**src/rtl/addsub_pkg.sv**
```systemverilog
// Shared types and sizing helpers for the digit-serial adder/subtractor.
package addsub_pkg;

   typedef enum logic {IDLE, RUN} state_e;

   function automatic int steps_f(input int width, input int digit);
      return width / digit;
   endfunction

   function automatic int cnt_w_f(input int width, input int digit);
      return $clog2(width / digit + 1);
   endfunction

endpackage

```
**src/rtl/digit_adder.sv**
```systemverilog
// Combinational ripple of DIGIT full adders; also exposes the carry into the top bit.
module digit_adder #(
   parameter int DIGIT = 4
) (
   input  logic [DIGIT-1:0] a_i,
   input  logic [DIGIT-1:0] b_i,
   input  logic             cin_i,
   output logic [DIGIT-1:0] sum_o,
   output logic             cout_o,
   output logic             cmsb_o
);

   logic carry;

   always_comb begin
      carry  = cin_i;
      sum_o  = '0;
      cmsb_o = cin_i;
      for (int i = 0; i < DIGIT; i++) begin
         if (i == DIGIT - 1) cmsb_o = carry;
         sum_o[i] = a_i[i] ^ b_i[i] ^ carry;
         carry    = (a_i[i] & b_i[i]) | (carry & (a_i[i] ^ b_i[i]));
      end
      cout_o = carry;
   end

endmodule

```
**src/rtl/serial_addsub.sv**
```systemverilog
// Digit-serial add/subtract, DIGIT bits per clock; Done pulses WIDTH/DIGIT edges after accept.
// Start is only accepted while idle (including the Done cycle); requests while busy are dropped.
module serial_addsub
   import addsub_pkg::*;
#(
   parameter int WIDTH = 16,
   parameter int DIGIT = 4
) (
   input  logic             clk_i,
   input  logic             rst_n_i,
   input  logic             start_i,
   input  logic             sub_i,
   input  logic [WIDTH-1:0] a_i,
   input  logic [WIDTH-1:0] b_i,
   output logic             busy_o,
   output logic             done_o,
   output logic [WIDTH-1:0] sum_o,
   output logic             cout_o,
   output logic             ovf_o
);

   localparam int STEPS = steps_f(WIDTH, DIGIT);
   localparam int CW    = cnt_w_f(WIDTH, DIGIT);

   if (DIGIT < 1 || DIGIT > WIDTH || (WIDTH % DIGIT) != 0) begin : g_bad_digit
      $error("serial_addsub: WIDTH must be a positive multiple of DIGIT");
   end

   state_e            state_q, state_d;
   logic [CW-1:0]     cnt_q, cnt_d;
   logic [WIDTH-1:0]  a_q, a_d, b_q, b_d, sum_q, sum_d;
   logic              carry_q, carry_d;
   logic              cout_q, cout_d, ovf_q, ovf_d, done_q, done_d;

   logic [DIGIT-1:0]  dig_sum;
   logic              dig_cout, dig_cmsb;

   digit_adder #(.DIGIT(DIGIT)) u_digit (
      .a_i    (a_q[DIGIT-1:0]),
      .b_i    (b_q[DIGIT-1:0]),
      .cin_i  (carry_q),
      .sum_o  (dig_sum),
      .cout_o (dig_cout),
      .cmsb_o (dig_cmsb)
   );

   always_comb begin
      state_d = state_q;
      cnt_d   = cnt_q;
      a_d     = a_q;
      b_d     = b_q;
      sum_d   = sum_q;
      carry_d = carry_q;
      cout_d  = cout_q;
      ovf_d   = ovf_q;
      done_d  = 1'b0;
      case (state_q)
         IDLE: begin
            // Subtraction is A + ~B + 1: invert B once here and seed the carry.
            if (start_i) begin
               state_d = RUN;
               a_d     = a_i;
               b_d     = b_i ^ {WIDTH{sub_i}};
               carry_d = sub_i;
               cnt_d   = '0;
            end
         end
         RUN: begin
            a_d     = a_q >> DIGIT;
            b_d     = b_q >> DIGIT;
            sum_d   = (sum_q >> DIGIT) | (WIDTH'(dig_sum) << (WIDTH - DIGIT));
            carry_d = dig_cout;
            cnt_d   = cnt_q + CW'(1);
            if (cnt_q == CW'(STEPS - 1)) begin
               state_d = IDLE;
               cout_d  = dig_cout;
               ovf_d   = dig_cout ^ dig_cmsb;
               done_d  = 1'b1;
            end
         end
         default: state_d = IDLE;
      endcase
   end

   always_ff @(posedge clk_i or negedge rst_n_i) begin
      if (!rst_n_i) begin
         state_q <= IDLE;
         cnt_q   <= '0;
         a_q     <= '0;
         b_q     <= '0;
         sum_q   <= '0;
         carry_q <= 1'b0;
         cout_q  <= 1'b0;
         ovf_q   <= 1'b0;
         done_q  <= 1'b0;
      end else begin
         state_q <= state_d;
         cnt_q   <= cnt_d;
         a_q     <= a_d;
         b_q     <= b_d;
         sum_q   <= sum_d;
         carry_q <= carry_d;
         cout_q  <= cout_d;
         ovf_q   <= ovf_d;
         done_q  <= done_d;
      end
   end

   assign busy_o = (state_q == RUN);
   assign done_o = done_q;
   assign sum_o  = sum_q;
   assign cout_o = cout_q;
   assign ovf_o  = ovf_q;

endmodule

```
**config.mk**
```make
export PLATFORM = ihp-sg13g2
export DESIGN_NAME = serial_addsub
export DESIGN_NICKNAME = d
export VERILOG_FILES = /design/src/rtl/addsub_pkg.sv /design/src/rtl/digit_adder.sv /design/src/rtl/serial_addsub.sv
export SDC_FILE = /design/constraint.sdc
export NUM_CORES = 1
export LEC_CHECK = 0
export BUFFER_PORTS_ARGS = -buffer_cell sg13g2_buf_2
export CORE_AREA = 22 22 132 135
export DETAILED_ROUTE_END_ITERATION = 8
export DIE_AREA = 0 0 154 157
export SYNTH_ARGS = -nofsm -noshare
export SYNTH_HDL_FRONTEND = slang
export SYNTH_SLANG_ARGS = --single-unit
```
**constraint.sdc**
```tcl
create_clock -name clk_i -period 2.6 [get_ports clk_i]
set_input_delay 0.52 -clock clk_i [delete_from_list [all_inputs] [get_ports clk_i]]
set_output_delay 0.52 -clock clk_i [all_outputs]
set_load 0.005 [all_outputs]
```
==> metrics.yaml, run 1 <==
timing:
  fmax_ghz: 0.771
  rsz0062_at_grt: "no"
  tightest_slew_ps: 257
  hold_violations: 0
  min_period_over_period: 0.499
  min_period_ps: 1300
  clock_skew_ps: 4.76
  relSlewSlack: 0.897
  setup_viol: 0
  drv_fanout: 0
  drv_slew: 0
  tns_ps: 0
synth:
  synthesis.instances: 269
  ys_seq_area_frac: 0.564
  synth_seq_cells: 56
  ys_warn_count: 1
  synth.distinct_cells: 20
  synth_nets: 305
  postSynthAreaPerCell_um2: 18.1
  netlist_area_um2: 4870
outcome:
  outcome: "finished clean"
floorplan:
  io_pins: 56
  initial_core_util: 0.404
  n_tap_cell: 0
  fp.dieW_um: 154
  design.die.area_um2: 24200
  num_rows: 29
  core_um2: 12000
  die_h_um: 157
worst_setup_path:
  critical_path_required_ps: 2720
  max_stage_delay_ps: 190
  path_class: "primary input to flop"
  end_kind: "flop"
  cp_num_cells: 8
  cpMostUsedCell: "buf_1"
  reg2reg_depth: 6
  critPathSlowestCell: "buf_1"
  path_cells: "buf_2, buf_1, buf_1, buf_1, buf_1, nand2_1, o21ai_1, o21ai_1"
  startpoint_type: "primary input"
  cp.arrival_ps: 1410
  crit_family: "buffers and inverters"
  path_buf_inv: 5
  crit_fanout: 8
detailed_routing:
  vias_per_cell: 5.54
  drt-wirelength-per-cell_um: 23.3
  drt-total-wl_mm: 8.12
  dr_total_vias: 1927
  drtPass1Iterations: 4
  route.detailed.drc: 0
  drt_iter0_drc: 98
  ant_nets: 0
clocking:
  insertion_delay_ps: 230
  clockBufferDepth: 2
  path_clk_slew_ps: 50
  cts_buffers: 9
  cts_tree: "built"
  root_buffer: "buf_4"
  cts_hold_buf: 0
  postCtsSetupRepairBufs: 0
  clock-sinks: 56
  htreeDepth: 3
  ctsResizeCount: 0
global_routing:
  grt_pass1_wl_mm: 12.6
  grt_overflow: 0
  antenna_found_initial: 0
  grt_max_degree: 9
  grt_use_total: 0.0472
  grt_pass1_vias: 2033
final_layout:
  layout_commonest_cell: "dfrbpq_1"
  num_antenna_cells: 0
  area_growth_pct: 15.1
  layout.nets: 386
  final_cell_mix: "56 x dfrbpq_1, 55 x buf_2, 52 x nand2_1"
  drive_above_1_share: 0.190
  stdcell_count: 348
  final.fill_count: 717
place:
  dp_hpwl_mm: 6.55
  portBuffers: 55
  gp_congestion: 0.541
  dp.cells: 339
power:
  power_density_nw_per_um2: 500
  p_leak_uw: 0.430
  vdd_ir_drop_max_uv: 4570
flow_run:
  maxCapViolCount: 0
worst_hold_path:
  whs_path_depth: 2
  hold_class: "flop to flop"
==> power by group <==
group	total [uW]	switching [uW]	internal (uW)
Clock	300	172	128
Sequential	1790	156	1640
Combinational	709	316	393
Total	2800	644	2160
==> kinds of logic (layout without fill, tap and decap cells) <==
kind of cell,count (synthesis),in the layout,synth area share
flip-flops,56,56,0.564
multiplexers,20,20,0.0746
buffers and inverters,22,101,0.0321
AO/OA/AOI/OAI,66,66,0.127
XOR/XNOR,26,26,0.0776
AND/OR/NAND/NOR,79,79,0.125
==> worst min-delay path, cell delays in order, from the launching register on <==
cell and delay [ps]:
dfrbpq_1 180, nand2_1 40, o21ai_1 40
==> flip-flops by register name (all words and copies together), names as in the netlist <==
signal	count
a_q	16
b_q	16
busy_o	1
carry_q	1
cnt_q	3
cout_o	1
done_o	1
ovf_o	1
sum_o	16
==> worst paths after layout <==
path	startpoint	endpoint	slack, ps
min	a_q[15]	a_q[11]	300
max in group asynchronous	rst_n_i	sum_o[2]	1450
min in group asynchronous	rst_n_i	b_q[7]	520
max	start_i	b_q[10]	1300
min reg2reg	a_q[15]	a_q[11]	300
max reg2reg	busy_o	b_q[4]	1370
==> synthesized netlist by cell type <==
master,instances,area [um^2]
a21o_1,1,12.7
a21o_2,1,14.5
a21oi_1,20,181
a221oi_1,1,14.5
a22oi_1,2,21.7
and2_1,13,118
buf_1,16,116
buf_2,2,18.1
dfrbpq_1,56,2740
inv_1,4,21.8
mux2_1,20,363
nand2_1,52,377
nand3_1,2,18.1
nor2_1,8,58.1
nor3_1,1,9.07
o21ai_1,41,372
or2_1,2,18.1
or2_2,1,10.9
xnor2_1,23,334
xor2_1,3,43.5
==> stage by stage <==
step | utilization | hold WS, ps | total power [uW] | setup WS, ps | instance area (um^2)
detailed placement | 0.454 | 278 | 2540 | 1080 | 5470
global route | 0.465 | 309 | 2950 | 1220 | 5600
finish | 0.465 | 295 | 2800 | 1300 | 5600
CTS | 0.465 | 297 | 2830 | 1320 | 5600
global placement | 0.454 | 271 | 2510 | 1120 | 5470
floorplan | - | 264 | 2260 | 1390 | 4870
==> layer usage <==
layer	vias up	track usage	routed length, um
Metal1	1100	-	-
Metal2	817	0.109	4200
Metal3	10	0.0829	3880
Metal4	0	0	39
Metal5	-	0	0
==> cell type report <==
type,instances,area (um^2),area share
multi-input combinational,191,1970,0.351
inverter,4,21.8,0.00389
clock buffer,9,131,0.0233
timing repair buffer,88,738,0.132
sequential,56,2740,0.490
(Power assumes the default switching activity.)
==> run 2, diff against run 1 <==
Clock period 2.6 ns to 1.2 ns, I/O delays scaled along.
==> run 2 against run 1 <==
  * Cell count rose by 2.3%
  * Die area did not move
  * Hold slack got worse by 120 ps
  * Sequential share of layout area fell by 0.66 points
  * Sequential power rose by 120%
  * Clock skew rose by 1.2 ps
  * Wire length fell by 2.1%
  * First-iteration DRC count fell by 35%
  * Clock power rose by 120%
  * Non-clock buffer count rose by 8
  * Total power rose by 120%
  * Via count rose by 1.7%
==> metrics.yaml, run 2 (synthesis results as in run 1) <==
timing:
  tns_ps: 0
  clock_skew_ps: 5.93
  drv_fanout: 0
  hold_violations: 0
  drv_slew: 0
  fmax_ghz: 0.888
  min_period_over_period: 0.938
  setup_viol: 0
  relSlewSlack: 0.887
  tightest_slew_ps: 284
  min_period_ps: 1130
  fin_ws_ps: 74.2
  rsz0062_at_grt: "no"
detailed_routing:
  drt-wirelength-per-cell_um: 22.3
  drt-total-wl_mm: 7.94
  wl_metal2_mm: 4.07
  vias_per_cell: 5.51
  route.detailed.drc: 0
  wl_metal4_um: 36
  dr_total_vias: 1960
  drt_iter0_drc: 64
  drtPass1Iterations: 4
  top_layer: "Metal4"
  wl_metal3_mm: 3.84
  ant_nets: 0
place:
  dp_hpwl_mm: 6.38
  gp_congestion: 0.543
  portBuffers: 55
  place_ws_ps: 27.8
power:
  p_int_uw: 4710
  clockPowerShare: 0.106
  swShare: 0.227
  p_leak_uw: 0.424
  vdd_ir_drop_max_uv: 13700
  power_density_nw_per_um2: 1070
  seqPwrFrac: 0.635
  p_sw_uw: 1390
  pwr-share-comb: 0.259
final_layout:
  drive_above_1_share: 0.208
  area_growth_pct: 16.8
  num_antenna_cells: 0
  layout_commonest_cell: "buf_2"
  final_cell_mix: "59 x buf_2, 54 x dfrbpq_1, 52 x nand2_1"
  layout.nets: 394
worst_setup_path:
  cp.arrival_ps: 1240
  crit_family: "multiplexers"
  path_class: "flop to flop"
  critPathSlowestCell: "dfrbpq_1"
  cpMostUsedCell: "mux2_1"
  reg2reg_from: "a_q[1]"
  crit_fanout: 5
  startpoint_type: "flop"
  reg2reg_depth: 6
  critical_path_required_ps: 1320
  rr_endpoint: "ovf_o"
  max_stage_delay_ps: 220
  path_buf_inv: 1
  reg2reg_slack_ps: 70
  end_kind: "flop"
  cp_num_cells: 6
  path_cells: "or2_1, nand3_1, a221oi_1, buf_2, mux2_1, mux2_1"
floorplan:
  n_tap_cell: 0
  initial_core_util: 0.404
  core_um2: 12000
  io_pins: 56
  num_rows: 29
  fp.dieW_um: 154
  die_h_um: 157
  design.die.area_um2: 24200
clocking:
  cts_hold_buf: 0
  htreeDepth: 3
  insertion_delay_ps: 230
  clock-sinks: 56
  root_buffer: "buf_4"
  cts_buffers: 9
  cts_tree: "built"
  path_clk_slew_ps: 50
  clockBufferDepth: 2
outcome:
  outcome: "finished clean"
global_routing:
  grt_use_total: 0.0476
  grt_pass1_wl_mm: 12.9
  antenna_found_initial: 0
  grt_max_degree: 9
  grt_overflow: 0
  grt_pass1_vias: 2122
worst_hold_path:
  min_from: "a_i[14]"
  min_to: "a_q[14]"
  whs_path_depth: 3
  hold_class: "primary input to flop"
flow_run:
  maxCapViolCount: 0
## run 2: repair_timing
| item | 4_1_cts | 5_1_grt |
|---|---|---|
| setup endpoints to repair | 0 | 4 |
| setup buffers | 0 | 1 |
| gates resized for setup | 0 | 2 |
## run 2: layout make-up
type / count / area (um^2)
Timing Repair Buffer: 96 / 818
Multi-Input combinational cell: 191 / 1970
Clock buffer: 9 / 131
Inverter: 4 / 21.8
Fill cell: 720 / 6360
Sequential cell: 56 / 2750
## run 2: worst reg2reg max path, stage delays in order, from the launching register on
cell and delay [ps]:
dfrbpq_1 220, or2_1 110, nand3_1 120, a221oi_1 170, buf_2 120, mux2_1 160, mux2_1 110
## run 2: metrics by stage
step,instances,instance area (um^2),util,hold WS (ps),total power [uW]
floorplan,269,4870,-,264,4900
CTS,355,5670,0.471,167,6160
global placement,346,5540,0.460,271,5460
global route,356,5680,0.472,162,6440
finish,356,5680,0.472,175,6100
detailed placement,346,5540,0.460,278,5510
## run 2: power by group through the flow
stage	logic, uW	clock network (uW)	registers, uW
floorplan	1060	0	3840
global placement	1570	0	3900
detailed placement	1590	0	3920
CTS	1600	672	3880
global route	1770	728	3950
finish	1580	647	3880
## run 2: worst max path at each step
stage,startpoint,endpoint
after floorplan,a_q[1],ovf_o
after global placement,b_q[0],ovf_o
after detailed placement,b_q[0],ovf_o
after CTS,b_q[0],ovf_o
after global routing,a_q[1],ovf_o
final,a_q[1],ovf_o
## run 2: per-layer routing
layer | track usage | vias up
Metal1 | - | 1121
Metal2 | 0.113 | 831
Metal3 | 0.0814 | 8
Metal4 | 0 | 0
Metal5 | 0 | -
==> run 3, diff against run 2 <==
Settings changed: CELL_PAD_IN_SITES_DETAIL_PLACEMENT from default to 0, CELL_PAD_IN_SITES_GLOBAL_PLACEMENT from default to 1, PLACE_DENSITY_LB_ADDON from default to 0.1.
==> run 3 against run 2 <==
  * Core utilization grew 0.23 points
  * Setup slack gained 15 ps
  * Clock power is essentially flat
  * Via count grew 1.2%
  * Die area is the same
  * Critical path depth is the same
  * Clock skew shrank 2.1 ps
  * Fmax grew 1.4%
  * First-iteration DRC count shrank 31%
  * Design area grew 0.48%
  * Critical path type unchanged
==> metrics.yaml, run 3 (synthesis results as in run 1) <==
outcome:
  outcome: "finished clean"
final_layout:
  final_cell_mix: "63 x buf_2, 56 x dfrbpq_1, 52 x nand2_1"
  num_antenna_cells: 0
  layout.nets: 397
  drive_above_1_share: 0.209
  layout_commonest_cell: "buf_2"
  final_util: 0.474
  area_growth_pct: 17.4
worst_setup_path:
  max_stage_delay_ps: 220
  rr_endpoint: "ovf_o"
  startpoint_type: "flop"
  path_class: "flop to flop"
  reg2reg_slack_ps: 90
  cpMostUsedCell: "mux2_1"
  critical_path_required_ps: 1320
  cp.arrival_ps: 1230
  reg2reg_from: "a_q[0]"
  crit_fanout: 4
  path_cells: "a21o_2, nand3_1, a221oi_1, buf_2, mux2_1, mux2_1"
  reg2reg_depth: 6
  end_kind: "flop"
  critPathSlowestCell: "dfrbpq_1"
detailed_routing:
  route.detailed.drc: 0
  vias_per_cell: 5.52
  wl_metal2_mm: 4.30
  wl_metal4_um: 29
  ant_nets: 0
  drtPass1Iterations: 4
  wl_metal3_mm: 3.86
  drt-total-wl_mm: 8.19
  drt_iter0_drc: 44
  dr_total_vias: 1983
  drt-wirelength-per-cell_um: 22.8
floorplan:
  num_rows: 29
  initial_core_util: 0.404
  n_tap_cell: 0
  design.die.area_um2: 24200
  core_um2: 12000
  io_pins: 56
  die_h_um: 157
  fp.dieW_um: 154
power:
  vdd_ir_drop_max_uv: 11300
  power_density_nw_per_um2: 1060
  total_power_uw: 6080
  p_leak_uw: 0.420
timing:
  relSlewSlack: 0.889
  drv_slew: 0
  fmax_ghz: 0.901
  fin_ws_ps: 89.6
  drv_fanout: 0
  clock_skew_ps: 3.82
  setup_viol: 0
  min_period_ps: 1110
  min_period_over_period: 0.925
  tightest_slew_ps: 279
  rsz0062_at_grt: "no"
  tns_ps: 0
  hold_violations: 0
flow_run:
  maxCapViolCount: 0
global_routing:
  grt_pass1_wl_mm: 13.0
  grt_overflow: 0
  antenna_found_initial: 0
  grt_max_degree: 9
  grt_pass1_vias: 2116
  grt_use_total: 0.0488
place:
  portBuffers: 55
  gp_congestion: 0.516
  place_ws_ps: 30.9
  dp_hpwl_mm: 6.51
clocking:
  insertion_delay_ps: 230
  root_buffer: "buf_4"
  cts_buffers: 9
  clockBufferDepth: 2
  clock-sinks: 56
  htreeDepth: 3
  cts_tree: "built"
  path_clk_slew_ps: 50
worst_hold_path:
  min_from: "a_i[12]"
  min_to: "a_q[12]"
  hold_class: "primary input to flop"
  whs_path_depth: 3
-- run 3: changes by cell type in the layout (fill, tap and decap cells not counted), sizes merged --
cell,change
buf,+3
-- run 3: worst max path at each step --
stage,depth (start not counted),slack (ps),endpoint,from
after floorplan,5,130,ovf_o,a_q[1]
after global placement,5,50,ovf_o,a_q[0]
after detailed placement,5,30,ovf_o,a_q[0]
after CTS,5,20,ovf_o,a_q[0]
after global routing,6,10,ovf_o,a_q[0]
final,6,90,ovf_o,a_q[0]
-- run 3: where the power goes --
group,switching [uW],total [uW],internal (uW)
Combinational,696,1580,887
Clock,372,649,277
Sequential,303,3850,3550
Total,1370,6080,4710
-- run 3: cell type report --
type | instances | area, um^2
clock buffers | 9 | 131
fillers | 748 | 6340
inverters | 4 | 21.8
multi-input cells | 191 | 1970
flip-flops and latches | 56 | 2740
repair buffers | 99 | 849
-- run 3: routing by layer --
| layer | vias to the layer above | share of wire | global-route usage |
|---|---|---|---|
| Metal5 | - | 0 | 0 |
| Metal4 | 0 | 0.0035 | 0 |
| Metal3 | 10 | 0.47 | 0.0795 |
| Metal2 | 843 | 0.53 | 0.121 |
| Metal1 | 1130 | - | - |
-- run 3: repair_timing --
action,CTS,global route
setup endpoints to repair,0,4
gates resized for setup,0,0
hold buffers,0,0
setup buffers,0,2
-- run 3: metrics by stage --
step	hold WS [ps]	std cells	area, um^2
6_report	169	359	5710
5_1_grt	146	359	5710
4_1_cts	157	357	5700
3_5_place_dp	276	348	5560
3_3_place_gp	273	347	5560
2_1_floorplan	264	269	4870
-- run 3: worst max-delay path, delay by kind of cell, from the launching register on --
kind            cells  cell delay (ps)
simple gates        1               90
mux                 2              270
compound gates      2              300
flops               1              220
buf+inv             1              120
